[src/rtl/input_arbiter.sv]
// Player-input front end: debounces the board buttons and hands input ownership
// between the AI, the board buttons and the SNES gamepad.
module input_arbiter #(
  parameter int unsigned DEBOUNCE_TICKS = 4,
  parameter int unsigned IDLE_TICKS     = 2048,
  parameter int unsigned SELECT_HOLD    = 16
) (
  input  logic       clk,
  input  logic       rst_n,
  input  logic       countdown_en,
  input  logic       btn_up_raw,
  input  logic       btn_down_raw,
  input  logic       gp_present,
  input  logic       gp_up,
  input  logic       gp_down,
  input  logic       gp_a,
  input  logic       gp_b,
  input  logic       gp_start,
  input  logic       gp_select,
  input  logic       ai_up,
  input  logic       game_frozen,
  output logic       button_up,
  output logic       button_down,
  output logic       button_start,
  output logic [1:0] mode,
  output logic       mode_change
);

  localparam logic [1:0] ST_AI      = 2'd0;
  localparam logic [1:0] ST_BUTTON  = 2'd1;
  localparam logic [1:0] ST_GAMEPAD = 2'd2;

  localparam logic [3:0]  DB_LIM   = 4'(DEBOUNCE_TICKS);
  localparam logic [11:0] IDLE_LIM = 12'(IDLE_TICKS);
  localparam logic [5:0]  SEL_LIM  = 6'(SELECT_HOLD);

  logic [1:0]  sync1_q, sync2_q;
  logic        db_up_q, db_up_d, db_down_q, db_down_d;
  logic [3:0]  db_up_cnt_q, db_up_cnt_d, db_down_cnt_q, db_down_cnt_d;
  logic [1:0]  state_q, state_d;
  logic [11:0] idle_q, idle_d;
  logic [5:0]  sel_q, sel_d;
  logic        armed_q, armed_d;
  logic        gp_present_q;
  logic        up_q, up_d, down_q, down_d, start_q, start_d;
  logic        mode_change_q, mode_change_d;

  logic gp_act, btn_act, human_act, gp_fall, to_ai, changing, owner_quiet;

  // Returns {debounced, count}: counter only advances while the synchronized
  // input disagrees with the debounced value.
  function automatic logic [4:0] db_step(input logic s, input logic d,
                                         input logic [3:0] c, input logic en);
    logic [3:0] nxt;
    nxt = c + 4'd1;
    db_step = {d, c};
    if (s == d) begin
      db_step = {d, 4'd0};
    end else if (en) begin
      if (nxt == DB_LIM) db_step = {~d, 4'd0};
      else               db_step = {d, nxt};
    end
  endfunction

  always_comb begin
    {db_up_d, db_up_cnt_d}     = db_step(sync2_q[0], db_up_q, db_up_cnt_q, countdown_en);
    {db_down_d, db_down_cnt_d} = db_step(sync2_q[1], db_down_q, db_down_cnt_q, countdown_en);
  end

  always_comb begin
    gp_act    = gp_present & (gp_up | gp_down | gp_a | gp_b | gp_start);
    btn_act   = db_up_q | db_down_q;
    human_act = gp_act | btn_act;
    gp_fall   = gp_present_q & ~gp_present;
    to_ai     = ((idle_q == IDLE_LIM) || (sel_q == SEL_LIM)) && !human_act;

    state_d = state_q;
    case (state_q)
      ST_AI: begin
        if (gp_act)       state_d = ST_GAMEPAD;
        else if (btn_act) state_d = ST_BUTTON;
      end
      ST_BUTTON: begin
        if (to_ai)       state_d = ST_AI;
        else if (gp_act) state_d = ST_GAMEPAD;
      end
      ST_GAMEPAD: begin
        if (gp_fall)                  state_d = ST_BUTTON;
        else if (to_ai)               state_d = ST_AI;
        else if (btn_act && !gp_act)  state_d = ST_BUTTON;
      end
      default: state_d = ST_AI;
    endcase
    changing = (state_d != state_q);

    idle_d = idle_q;
    if (human_act || !game_frozen || state_q == ST_AI) idle_d = '0;
    else if (countdown_en && idle_q != IDLE_LIM)       idle_d = idle_q + 12'd1;

    sel_d = '0;
    if (gp_present && gp_select && game_frozen) begin
      if (sel_q == SEL_LIM)  sel_d = '0;
      else if (countdown_en) sel_d = sel_q + 6'd1;
      else                   sel_d = sel_q;
    end

    case (state_q)
      ST_BUTTON:  owner_quiet = !db_up_q && !db_down_q;
      ST_GAMEPAD: owner_quiet = !(gp_up | gp_down | gp_a | gp_b | gp_start);
      default:    owner_quiet = !ai_up;
    endcase

    // The press that claims ownership is swallowed until the new owner goes quiet.
    armed_d = armed_q;
    if (changing && state_d != ST_AI) armed_d = 1'b0;
    else if (!armed_q && owner_quiet) armed_d = 1'b1;

    up_d    = 1'b0;
    down_d  = 1'b0;
    start_d = 1'b0;
    if (!changing && armed_q) begin
      case (state_q)
        ST_AI: begin
          up_d    = ai_up;
          start_d = ai_up;
        end
        ST_BUTTON: begin
          up_d    = db_up_q;
          down_d  = db_down_q;
          start_d = db_up_q;
        end
        ST_GAMEPAD: begin
          up_d    = gp_up | gp_a;
          down_d  = gp_down | gp_b;
          start_d = gp_start | gp_a;
        end
        default: ;
      endcase
    end
    mode_change_d = changing;
  end

  always_ff @(posedge clk) begin
    if (!rst_n) begin
      sync1_q       <= '0;
      sync2_q       <= '0;
      db_up_q       <= 1'b0;
      db_down_q     <= 1'b0;
      db_up_cnt_q   <= '0;
      db_down_cnt_q <= '0;
      state_q       <= ST_AI;
      idle_q        <= '0;
      sel_q         <= '0;
      armed_q       <= 1'b1;
      gp_present_q  <= 1'b0;
      up_q          <= 1'b0;
      down_q        <= 1'b0;
      start_q       <= 1'b0;
      mode_change_q <= 1'b0;
    end else begin
      sync1_q       <= {btn_down_raw, btn_up_raw};
      sync2_q       <= sync1_q;
      db_up_q       <= db_up_d;
      db_down_q     <= db_down_d;
      db_up_cnt_q   <= db_up_cnt_d;
      db_down_cnt_q <= db_down_cnt_d;
      state_q       <= state_d;
      idle_q        <= idle_d;
      sel_q         <= sel_d;
      armed_q       <= armed_d;
      gp_present_q  <= gp_present;
      up_q          <= up_d;
      down_q        <= down_d;
      start_q       <= start_d;
      mode_change_q <= mode_change_d;
    end
  end

  assign button_up    = up_q;
  assign button_down  = down_q;
  assign button_start = start_q;
  assign mode         = state_q;
  assign mode_change  = mode_change_q;

endmodule

[config.mk]
export PLATFORM = asap7
export DESIGN_NAME = input_arbiter
export DESIGN_NICKNAME = d
export VERILOG_FILES = /design/src/rtl/input_arbiter.sv
export SDC_FILE = /design/constraint.sdc
export NUM_CORES = 1
export LEC_CHECK = 0
export ABC_CLOCK_PERIOD_IN_PS = 290
export BUFFER_PORTS_ARGS = -buffer_cell BUFx2_ASAP7_75t_R
export CAP_MARGIN = 20
export CORE_MARGIN = 1.2
export CORE_UTILIZATION = 40
export CORNER = TC
export DETAILED_ROUTE_END_ITERATION = 16
export SLEW_MARGIN = 20
export SYNTH_ARGS = -nofsm -noshare
export SYNTH_HDL_FRONTEND = slang
export SYNTH_SLANG_ARGS = --single-unit
[constraint.sdc]
# times in ps, capacitances in fF
create_clock -name clk -period 290 [get_ports clk]
set_clock_uncertainty 5 [all_clocks]
set_input_delay 29 -clock clk [delete_from_list [all_inputs] [get_ports clk]]
set_output_delay 29 -clock clk [all_outputs]
set_load 1 [all_outputs]
== Word level (Yosys, flattened, before mapping) ==
Index checks and enable logic that the tools add are counted.

* Register bits after elaboration: 40
* Latch bits: 0
* Bits in writable memories: 0
* Memory bits (read-only): 0
* Output and inout port bits: 6
* Logic and storage cells: 94
* Memories kept: 0

* Add/sub/neg operators: 4
* $mul: 0
* Divide/modulo/power cells: 0
* $lt $le $gt $ge: 0
* Equal/unequal tests: 10
* Shifts and indexed selects: 0
* Multiplexer cells: 16
* Bitwise logic cells: 18
* Reductions and logical operators: 31

{| class="wikitable"
|+ Operator list
! cell !! count
|-
| $mux 2 || 7
|-
| $add 12x1->12 const B || 1
|-
| $eq 12x12->1 const B || 1
|-
| $ne 12x12->1 const B || 1
|-
| $logic_and 1x1->1 || 9
|-
| $logic_not 1->1 || 9
|-
| $or 1x1->1 || 9
|-
| $add 4x1->4 const B || 2
|-
| $eq 4x3->1 const B || 2
|-
| $mux 4 || 2
|-
| $not 1->1 || 7
|-
| $add 6x1->6 const B || 1
|-
| $eq 6x5->1 const B || 1
|-
| $pmux 1 s3 || 2
|-
| $pmux 2 s3 || 1
|-
| $reduce_and 3->1 || 2
|-
| $reduce_or 2->1 || 3
|-
| $pmux 1 s2 || 2
|-
| $reduce_bool 2->1 || 2
|-
| $logic_or 1x1->1 || 3
|-
| $reduce_or 3->1 || 1
|-
| $and 1x1->1 || 2
|-
| $eq 1x1->1 || 2
|-
| $eq 2x1->1 const B || 1
|-
| 5 further kinds || 6
|}

== Depth between registers and ports, before layout ==
Gate-level depths: netlist of run 1.

* Depth in word-level cells: 15
* Depth in mapped cells: 7
* Mapped depth without buffers: 6

== Worst setup path before layout of run 1 ==
No wires, ideal clock.

* Path type: reg-to-reg
* From: register idle_q[0]
* To: register idle_q[11]
* Arrival time: 264.4 ps
* Data required time: 270.1 ps
* Setup slack: 5.7 ps
* Stages on the path, launching flop included: 6
* Path buffers: 0
* Period minus slack after synthesis: 284.3 ps
* Cell sequence: DFFHQNx1 > OR5x1 > OR4x1 > OR5x1 > XNOR2x1 > AND2x4

* Longest elaborated chain between the ends: 2

{| class="wikitable"
|+ RTL lines
! what !! line !! source
|-
| start: declaration || 41 || <nowiki>logic [11:0] idle_q, idle_d;</nowiki>
|-
| start signal: assignment || 168 || <nowiki>idle_q <= idle_d;</nowiki>
|-
| branches (longest 2 deep; another with $add 12x1->12) || n/a ||
|}

Several ways; the timed one is not identified.
A chain may end at the register's enable or synchronous reset.

== Worst setup path after layout of run 1 ==
* From: register idle_q[2]
* To: register idle_q[11]

Same word-level chain as after synthesis.

==> qor.txt, run 1 <==
OUTCOME
----------------------------------------------------------------------------------
Result of the run                                                     complete, no violations

PLACED DESIGN
----------------------------------------------------------------------------------
Count of input and output buffers                                               19
Final HPWL DP                                                             310.1 um
Instance area after placement                                            31.17 um2
Gpl congestion                                                              0.5456

CTS
----------------------------------------------------------------------------------
Count of cells resized by post-cts repair                                        0
H-tree depth                                                                     2
Library cell used as clock root buffer                                       BUFx2
Clock tree from TritonCTS                                                    built
Insertion delay to the later sink of the worst-skew pair                     53 ps
Number of clock sinks seen by CTS                                               40
Worst-path clk slew                                                          37 ps
Buffer depth of the longest clock path                                           2
Total clock buffers created by CTS                                               5

WORST SETUP PATH
----------------------------------------------------------------------------------
Critical path capture point type                                              flop
CP Data Required Time                                                       328 ps
Critical Path Fanout Max                                                         5
Type of the setup path with the least slack                           flop to flop
Element type at the critical path start                                       flop
CP arrival                                                                  319 ps

TIMING
----------------------------------------------------------------------------------
Number of failing hold endpoints at the final stage                              0
Post-route worst hold slack                                               2.376 ps
Count of final max-slew check failures                                           0
Count of endpoints failing setup in the final report                             0
Total negative setup slack                                                    0 ps
Setup repair after global routing missed its margin                          false
Post-route clock period utilization                                         0.9712
Minimum period implied by the final worst setup slack                     281.6 ps
Relative slew slack                                                         0.8359
Max Clk Rate                                                              3551 MHz
Slew @ Worst Pin                                                          52.50 ps

GRT
----------------------------------------------------------------------------------
Maximum number of pins on one net before global-route repair                    16
Vias in the first global route                                                1681
Wire length of the first global-routing pass                                690 um
Total gr overflow                                                                0
Overall fraction of global-route tracks in use                             0.04740

DIE
----------------------------------------------------------------------------------
Row Count                                                                       29
Core Region                                                              63.85 um2
Vertical extent of the die                                                10.60 um
Starting utilization of the core area                                       0.4216
Floorplan die area                                                       112.4 um2
Width of the die                                                          10.60 um
I/O Pins                                                                        20

POWER
----------------------------------------------------------------------------------
Leak Pwr                                                                  31.55 nW
Pwr dens                                                               9295 nW/um2
Sum of internal, switching and leakage power                              302.1 uW
Peak ir drop on the vdd network                                            2231 uV

LOGIC SYNTHESIS
----------------------------------------------------------------------------------
Netlist Area Pre-Place                                                   26.92 um2
Cells after synthesis                                                          201
Leading cell types by count after synthesis                           DFFHQNx1 (40), AND3x1 (21), AND2x2 (19)
Area share of the largest cell type after synthesis                         0.4334
Share of the yosys chip area belonging to registers                         0.4334
Warnings from Yosys                                                              1
Dominant synthesized flop cell                                            DFFHQNx1
Net count after synthesis                                                      215
Total of flip-flops plus latches after synthesis                                40
Post-synthesis cell type with the largest combined area                   DFFHQNx1
Most frequent cell after synthesis                                        DFFHQNx1
Dominant cells by area after synthesis                                DFFHQNx1 (43%), AND3x1 (6.8%), AND2x2 (6.2%)
Synth async-reset ratio                                                          0
Synthesized area per cell                                               0.1339 um2
Distinct cell type count after synthesis                                        26

DRT
----------------------------------------------------------------------------------
Via Count                                                                     1756
Routed WL per cell                                                        1.306 um
First-pass iteration count of the detailed router                                2
Number of routed nets with antenna violations                                    0
Remaining routing DRC violations                                                 0
Wirelength, routed                                                          397 um
Vias/cell                                                                    5.776
Detailed Route Iter0 Violations                                                 31

CELLS AND AREA
----------------------------------------------------------------------------------
Utilization after layout                                                    0.5090
Final instance area                                                      32.50 um2
Synthesis-to-layout area growth                                             20.75%
Share of final-layout standard cells stronger than drive strength 1         0.4187
Antenna Cells                                                                    0
Register area                                                            11.66 um2
Total area of multi-input combinational cells                            14.16 um2
Net total in the final layout                                                  259
Number of fill cells                                                           349

HOLD PATH
----------------------------------------------------------------------------------
Type of the most critical hold path                                   input port to flop

JOB
----------------------------------------------------------------------------------
Maximum capacitance violations                                                   0

-- worst max-delay path, stage by stage, from the launching register on --
cell	delay, ps
DFFHQNx1	63
OR5x1	54
OR4x1	53
OR5x1	59
XNOR2x1	17
AND2x4	20
-- repair_timing --
item / CTS / global route
hold buffers: 6 / 0
setup buffers: 0 / 0
hold endpoints to repair: 4 / 0
-- sequential cells by signal, summed over array words and instances (netlist names), 2 cells and up --
signal / flops
idle_q: 12
sel_q: 6
db_down_cnt_q: 4
db_up_cnt_q: 4
mode: 2
sync1_q: 2
sync2_q: 2
-- layout by cell type (no fill, tap or decap) --
master / netlist / final
AND2x2: 19 / 19
AND2x4: 1 / 1
AND3x1: 21 / 21
AND4x1: 4 / 4
AND5x1: 2 / 2
AO21x1: 6 / 6
AO33x2: 1 / 1
AOI21x1: 4 / 4
BUFx10: 0 / 2
BUFx2: 5 / 30
BUFx3: 0 / 16
BUFx4f: 0 / 1
BUFx6f: 0 / 1
DFFHQNx1: 40 / 40
INVx1: 15 / 15
INVx3: 1 / 1
NAND2x1: 18 / 18
NOR2x1: 9 / 9
OA211x2: 6 / 6
OA21x2: 7 / 7
OA22x2: 1 / 1
OAI21x1: 6 / 6
OAI22x1: 2 / 2
OR2x2: 7 / 7
OR3x1: 10 / 10
OR4x1: 2 / 2
OR5x1: 3 / 3
XNOR2x1: 1 / 1
XNOR2x2: 4 / 4
XOR2x2: 6 / 6
-- worst paths after layout --
check	from	to	slack [ps]	cells past startpoint
worst max-delay path	idle_q[2]$_SDFFE_PP0P_	idle_q[11]$_SDFFE_PP0P_	8	5
worst min-delay path	gp_b	button_down$_SDFF_PN0_	2	4
worst max register to register	idle_q[2]$_SDFFE_PP0P_	idle_q[11]$_SDFFE_PP0P_	8	5
worst min register to register	sync1_q[0]$_SDFF_PN0_	sync2_q[0]$_SDFF_PN0_	43	1
-- metrics by stage --
step | std cells | setup WS (ps)
after global routing | 304 | 0.6889
after CTS | 304 | 7.750
after floorplan | 201 | 5.697
after detailed placement | 290 | 12.33
final | 304 | 8.359
after global placement | 290 | 14.40
-- final cells by class --
class                      instances  area share
tap                               58     0.05204
inverter                          16     0.02243
sequential                        40      0.3589
clock buffer                       8     0.02737
timing repair buffer              42      0.1036
multi-input combinational        140      0.4356
-- cell families (layout without fill, tap and decap cells) --
family                    Yosys count  count (layout)  share of synthesized area
DFF                                40              40                     0.4334
AOI/OAI and AO/OA                  33              33                     0.1371
xor gates and xnor gates           11              11                    0.06609
buffers and inverters              21              66                    0.04063
and+or+nand+nor                    96              96                     0.3229
-- routing by layer --
| metal | part of all wire | track usage | wire (um) | vias to the layer above |
|---|---|---|---|---|
| M5 | 0.033 | 0.01721 | 13 | 0 |
| M1 | - | - | - | 770 |
| M2 | 0.46 | 0.1069 | 183 | 918 |
| M4 | 0.065 | 0.01877 | 26 | 11 |
| M6 | 0 | 0 | 0 | 0 |
| M3 | 0.44 | 0.08897 | 174 | 57 |
| M7 | 0 | 0 | 0 | - |
-- power by group --
group	internal, mW	switching, mW
sequential	0.166	0.00202
clock	0.0526	0.0526
combinational	0.0153	0.0140
total	0.233	0.0687
Power figures use the tool's default switching activity.
==> run 2, diff against run 1 <==
CTS_BUF_LIST = BUFx2_ASAP7_75t_R   (was unset)
==> run 2 against run 1 <==
Sequential cell count unchanged. Total power decreased by 11%. First-iteration DRC count decreased by 16%. Clock-buffer cell count decreased by 3. Utilization decreased by 0.55 points. Combinational power about the same. Hold slack got worse by 0.16 ps. Final area decreased by 1.1%. Wire length increased by 0.25%. Die area unchanged. Critical path depth unchanged. Critical path type unchanged. Critical endpoint unchanged.
==> qor.txt, run 2 (same netlist as run 1, synthesis figures left out) <==
JOB
----------------------------------------------------------------------------------
Maximum capacitance violations                                                   0   unchanged

POWER
----------------------------------------------------------------------------------
Sw Share                                                                    0.2552   +0.02792
Reported net switching power                                              68.92 uW   +0.39%
Internal Power                                                            201.1 uW   -14%
Sum of internal, switching and leakage power                              270.1 uW   -11%
Comb power frac                                                              0.108   +0.011
Proportion of power drawn by flip-flops and latches                          0.620   +0.065
Pwr dens                                                               8401 nW/um2   -9.6%
Leak Pwr                                                                  30.95 nW   -1.9%
Peak ir drop on the vdd network                                            1931 uV   -13%
Portion of total power attributed to the clock network                       0.271   -0.077

WORST SETUP PATH
----------------------------------------------------------------------------------
CP arrival                                                                  320 ps   about the same
Worst flop-to-flop path startpoint                                    idle_q[2]$_SDFFE_PP0P_
Launch point of the worst path                                        idle_q[2]$_SDFFE_PP0P_
Element type at the critical path start                                       flop
Critical Path Fanout Max                                                         5   unchanged
CP Data Required Time                                                       327 ps   about the same
Cell count of the worst reg-to-reg path                                          5   unchanged
Worst reg2reg endpoint                                                idle_q[11]$_SDFFE_PP0P_
Setup slack of the most critical reg-to-reg path                              7 ps   about the same
End point of the critical path                                        idle_q[11]$_SDFFE_PP0P_
Critical path capture point type                                              flop
Type of the setup path with the least slack                           flop to flop

CTS
----------------------------------------------------------------------------------
H-tree depth                                                                     2   unchanged
Buffer depth of the longest clock path                                           2   unchanged
Clock tree from TritonCTS                                                    built
Library cell used as clock root buffer                                       BUFx2
Number of clock sinks seen by CTS                                               40   unchanged
Insertion delay to the later sink of the worst-skew pair                     54 ps   about the same
Total clock buffers created by CTS                                               5   unchanged
Worst-path clk slew                                                          38 ps   about the same

TIMING
----------------------------------------------------------------------------------
Setup repair after global routing missed its margin                          false
Number of failing hold endpoints at the final stage                              0   unchanged
Relative slew slack                                                         0.8359   unchanged
Post-route clock period utilization                                         0.9753   +0.004085
Count of endpoints failing setup in the final report                             0   unchanged
Minimum period implied by the final worst setup slack                     282.8 ps   +1.185 ps
Max Clk Rate                                                              3536 MHz   -0.42%
Slew @ Worst Pin                                                          52.50 ps   -0.00006104 ps
Total negative setup slack                                                    0 ps   unchanged
Count of final max-slew check failures                                           0   unchanged

DIE
----------------------------------------------------------------------------------
Row Count                                                                       29   unchanged
Floorplan die area                                                       112.4 um2   unchanged
Vertical extent of the die                                                10.60 um   unchanged
Core Region                                                              63.85 um2   unchanged
Width of the die                                                          10.60 um   unchanged
I/O Pins                                                                        20   unchanged
Starting utilization of the core area                                       0.4216   unchanged

DRT
----------------------------------------------------------------------------------
Detailed Route Iter0 Violations                                                 26   -16%
Via Count                                                                     1760   +0.23%
Routed WL per cell                                                        1.309 um   +0.25%
Routed length on M4                                                          26 um   unchanged
M2 wire length                                                              183 um   unchanged
Total M3 wirelength after detailed routing                                  175 um   +0.57%
Wirelength, routed                                                          398 um   +0.25%
Number of routed nets with antenna violations                                    0   unchanged
First-pass iteration count of the detailed router                                2   unchanged
Remaining routing DRC violations                                                 0   unchanged
Vias/cell                                                                    5.789   +0.23%

CELLS AND AREA
----------------------------------------------------------------------------------
Top reg by flops                                                            idle_q
Largest registers                                                     idle_q: 12 flops, sel_q: 6 flops
Final instance area                                                      32.15 um2   -1.1%
Share of final-layout standard cells stronger than drive strength 1         0.4187   unchanged
Utilization after layout                                                    0.5035   -0.005480
Antenna Cells                                                                    0   unchanged
Net total in the final layout                                                  259   unchanged
Most frequent cells in the layout                                     DFFHQNx1 (40), BUFx2 (30), AND3x1 (21)
Most common cell after layout, fill and taps aside                        DFFHQNx1
Number of flip-flops in the largest register                                    12   unchanged
Synthesis-to-layout area growth                                             19.45%

GRT
----------------------------------------------------------------------------------
Vias in the first global route                                                1682   +0.059%
Maximum number of pins on one net before global-route repair                    16   unchanged
Wire length of the first global-routing pass                                691 um   +0.14%
Overall fraction of global-route tracks in use                             0.04727   -0.0001269
Total gr overflow                                                                0   unchanged

OUTCOME
----------------------------------------------------------------------------------
Result of the run                                                     complete, no violations

PLACED DESIGN
----------------------------------------------------------------------------------
Gpl congestion                                                              0.5456   unchanged
Final HPWL DP                                                             310.1 um   unchanged
Count of input and output buffers                                               19   unchanged
Instance area after placement                                            31.17 um2   unchanged

HOLD PATH
----------------------------------------------------------------------------------
Type of the most critical hold path                                   input port to flop

[run 2: cell types whose count changed in the layout (fill, tap and decap cells not counted), sizes merged]
cell  before  now
BUF       50   47
INV       16   19
[run 2: final cells by class]
| cell class | count | area (um2) |
|---|---|---|
| tap | 58 | 1.691 |
| clock inverter | 3 | 0.1750 |
| timing repair buffer | 42 | 3.368 |
| inverter | 16 | 0.7290 |
| multi-input combinational | 140 | 14.16 |
| clock buffer | 5 | 0.3645 |
| sequential | 40 | 11.66 |
| fill | 351 | 31.70 |
[run 2: how the worst min path moves through the flow]
stage | start | end | slack [ps] | depth (start not counted)
6_report | gp_b | button_down$_SDFF_PN0_ | 2 | 4
3_3_place_gp | sync1_q[0]$_SDFF_PN0_ | sync2_q[0]$_SDFF_PN0_ | 44 | 1
3_5_place_dp | sync1_q[0]$_SDFF_PN0_ | sync2_q[0]$_SDFF_PN0_ | 44 | 1
5_1_grt | gp_b | button_down$_SDFF_PN0_ | 0.7 | 4
4_1_cts | gp_b | button_down$_SDFF_PN0_ | 0.8 | 4
2_1_floorplan | btn_up_raw | sync1_q[0]$_SDFF_PN0_ | 30 | 1
[run 2: through the flow]
step | hold WS [ps] | instances | setup slack [ps]
final | 2.219 | 304 | 7.174
after CTS | 0.7805 | 304 | 7.201
after global routing | 0.6633 | 304 | 0.4960
after floorplan | 30.05 | 201 | 5.697
after global placement | 44.04 | 290 | 14.40
after detailed placement | 44.26 | 290 | 12.33
[run 2: timing repair]
item,CTS,global route
setup buffers,0,0
hold endpoints to repair,4,0
gates resized for setup,0,0
hold buffers,6,0
[run 2: critical path: stages (launching register included)]
cell and delay, ps:
DFFHQNx1 64, OR5x1 54, OR4x1 53, OR5x1 59
XNOR2x1 17, AND2x4 20
[run 2: power groups by stage]
stage / combinational (mW) / sequential [mW] / clock, mW
finish: 0.0293 / 0.168 / 0.0732
global route: 0.0310 / 0.168 / 0.0801
CTS: 0.0296 / 0.168 / 0.0753
detailed placement: 0.0282 / 0.175 / 0
global placement: 0.0282 / 0.175 / 0
floorplan: 0.0202 / 0.174 / 0
[run 2: routing by layer]
metal  track usage  part of all wire
M2          0.1063              0.46
M3         0.08897              0.44
M4         0.01768             0.065
M5         0.01833             0.033
M6               0                 0
M7               0                 0
==> run 3, diff against run 2 <==
BUFFER_PORTS_ARGS = unset   (was -buffer_cell BUFx2_ASAP7_75t_R)
CTS_BUF_LIST = unset   (was BUFx2_ASAP7_75t_R)
DONT_BUFFER_PORTS = 1   (was unset)
PLACE_DENSITY = 0.63   (was unset)
==> run 3 against run 2 <==
Clock-buffer cell count rose by 2. Sequential cell count did not move. Worst setup slack gained 0.64 ps. Non-clock buffer count shrank 10. Critical endpoint unchanged.
==> qor.txt, run 3 (same netlist as run 1, synthesis figures left out) <==
DRT
----------------------------------------------------------------------------------
Wirelength, routed                                                          409 um   +2.8%
Routed WL per cell                                                        1.391 um   +6.3%
Number of routed nets with antenna violations                                    0   unchanged
Remaining routing DRC violations                                                 0   unchanged
Vias/cell                                                                    5.915   +2.2%
First-pass iteration count of the detailed router                                3   +1
Via Count                                                                     1739   -1.2%
Detailed Route Iter0 Violations                                                 15   -42%

WORST SETUP PATH
----------------------------------------------------------------------------------
Slowest cell on the critical path                                         DFFHQNx1
Cell class contributing the biggest share of worst-path delay         simple AND/OR/NAND/NOR gates
Setup slack of the most critical reg-to-reg path                              8 ps   about the same
Critical path capture point type                                              flop
Critical Path Fanout Max                                                         5   unchanged
Crit path cell chain                                                  OR5x1 > OR4x1 > OR5x1 > XNOR2x1 > AND2x4
CP Data Required Time                                                       327 ps   about the same
CP arrival                                                                  320 ps   about the same
Type of the setup path with the least slack                           flop to flop
Cell with the most instances on the worst path                               OR5x1
Element type at the critical path start                                       flop
Buffers and inverters on the worst path                                          0   unchanged
Crit-path max cell delay                                                     63 ps   about the same

POWER
----------------------------------------------------------------------------------
Reported net switching power                                              67.89 uW   -1.5%
Portion of total power attributed to the clock network                       0.317   +0.046
Proportion of power drawn by flip-flops and latches                          0.590   -0.030
Sw Share                                                                    0.2393   -0.01589
Pwr dens                                                               9009 nW/um2   +7.2%
Comb power frac                                                              0.093   -0.015
Leak Pwr                                                                  29.98 nW   -3.1%
Sum of internal, switching and leakage power                              283.7 uW   +5.0%
Internal Power                                                            215.8 uW   +7.3%
Peak ir drop on the vdd network                                            2040 uV   +5.7%

CTS
----------------------------------------------------------------------------------
Total clock buffers created by CTS                                               5   unchanged
Count of cells resized by post-cts repair                                        0   unchanged
Library cell used as clock root buffer                                       BUFx2
Clock tree from TritonCTS                                                    built
Number of clock sinks seen by CTS                                               40   unchanged
Insertion delay to the later sink of the worst-skew pair                     54 ps   about the same
Buffer depth of the longest clock path                                           2   unchanged
Worst-path clk slew                                                          38 ps   about the same
H-tree depth                                                                     2   unchanged

CELLS AND AREA
----------------------------------------------------------------------------------
Final instance count without filler cells                                      294   -3.3%
Most frequent cells in the layout                                     DFFHQNx1 (40), BUFx2 (24), AND3x1 (21)
Antenna Cells                                                                    0   unchanged
Number of flip-flops in the largest register                                    12   unchanged
Most common cell after layout, fill and taps aside                        DFFHQNx1
Largest registers                                                     idle_q: 12 flops, sel_q: 6 flops
Utilization after layout                                                    0.4933   -0.01028
Number of fill cells                                                           342   -2.6%
Share of final-layout standard cells stronger than drive strength 1         0.3941   -0.02463
Top reg by flops                                                            idle_q
Net total in the final layout                                                  249   -3.9%
Synthesis-to-layout area growth                                             17.01%

TIMING
----------------------------------------------------------------------------------
Post-route clock period utilization                                         0.9730   -0.002223
Count of final max-slew check failures                                           0   unchanged
Setup repair after global routing missed its margin                          false
Max Clk Rate                                                              3544 MHz   +0.23%
Total negative setup slack                                                    0 ps   unchanged
Minimum period implied by the final worst setup slack                     282.2 ps   -0.6446 ps
Count of endpoints failing setup in the final report                             0   unchanged
Number of failing hold endpoints at the final stage                              0   unchanged
Slew @ Worst Pin                                                          92.80 ps   +40.30 ps
Relative slew slack                                                         0.7100   -0.1259
Post-route worst hold slack                                               5.382 ps   +3.163 ps

DIE
----------------------------------------------------------------------------------
Vertical extent of the die                                                10.60 um   unchanged
I/O Pins                                                                        20   unchanged
Starting utilization of the core area                                       0.4216   unchanged
Floorplan die area                                                       112.4 um2   unchanged
Width of the die                                                          10.60 um   unchanged
Row Count                                                                       29   unchanged
Core Region                                                              63.85 um2   unchanged

GRT
----------------------------------------------------------------------------------
Maximum number of pins on one net before global-route repair                    15   -1
Overall fraction of global-route tracks in use                             0.04807   +0.0007974
Total gr overflow                                                                0   unchanged
Vias in the first global route                                                1692   +0.59%
Wire length of the first global-routing pass                                698 um   +1.0%

HOLD PATH
----------------------------------------------------------------------------------
Type of the most critical hold path                                   input port to flop

PLACED DESIGN
----------------------------------------------------------------------------------
Count of input and output buffers                                                0   -19
Final HPWL DP                                                             296.7 um   -4.3%
Placed cells                                                                   268   -7.6%
Gpl congestion                                                              0.5530   +1.4%

OUTCOME
----------------------------------------------------------------------------------
Result of the run                                                     complete, no violations

JOB
----------------------------------------------------------------------------------
Maximum capacitance violations                                                   0   unchanged

run 3: worst paths after layout:
path | startpoint | to | cells after the start
worst min-delay path | gp_present | gp_present_q$_SDFF_PN0_ | 3
worst min register to register | sync1_q[0]$_SDFF_PN0_ | sync2_q[0]$_SDFF_PN0_ | 1
worst max register to register | idle_q[3]$_SDFFE_PP0P_ | idle_q[11]$_SDFFE_PP0P_ | 5
worst max-delay path | idle_q[3]$_SDFFE_PP0P_ | idle_q[11]$_SDFFE_PP0P_ | 5
run 3: metal layers:
layer  GRT usage  vias up  wire (um)
M5       0.02095        0         16
M7             0        -          0
M4       0.02057       14         36
M2        0.1043      896        174
M3       0.08980       78        181
M1             -      751          -
M6             0        0          0
run 3: cell type report:
cell class / count / area (um2) / share of cell area
repair buffers: 32 / 2.537 / 0.08056
inverters: 16 / 0.7290 / 0.02315
clock buffers: 7 / 0.6415 / 0.02037
well taps: 58 / 1.691 / 0.05370
clock inverters: 1 / 0.07290 / 0.002315
flip-flops and latches: 40 / 11.66 / 0.3704
multi-input cells: 140 / 14.16 / 0.4495
run 3: per-stage QoR:
| step | instance area (um2) | worst slack [ps] |
|---|---|---|
| after CTS | 31.42 | 7.267 |
| after detailed placement | 29.47 | 9.417 |
| final | 31.49 | 7.819 |
| after floorplan | 26.91 | 5.697 |
| after global placement | 29.47 | 11.67 |
| after global routing | 31.49 | 2.036 |
run 3: repair_timing:
item                      4_1_cts  5_1_grt
hold endpoints to repair       28        1
setup buffers                   0        0
hold buffers                   17        1
run 3: power by group through the flow:
| stage | combinational, mW | sequential, mW | clock [mW] |
|---|---|---|---|
| 2_1_floorplan | 0.0202 | 0.174 | 0 |
| 3_3_place_gp | 0.0210 | 0.175 | 0 |
| 3_5_place_dp | 0.0210 | 0.175 | 0 |
| 4_1_cts | 0.0262 | 0.167 | 0.0915 |
| 5_1_grt | 0.0279 | 0.168 | 0.0960 |
| 6_report | 0.0263 | 0.167 | 0.0899 |
run 3: worst reg2reg max path, stage delays in order, from the launching register on:
cell and delay (ps):
DFFHQNx1 63, OR5x1 55, OR4x1 53, OR5x1 59, XNOR2x1 17, AND2x4 20
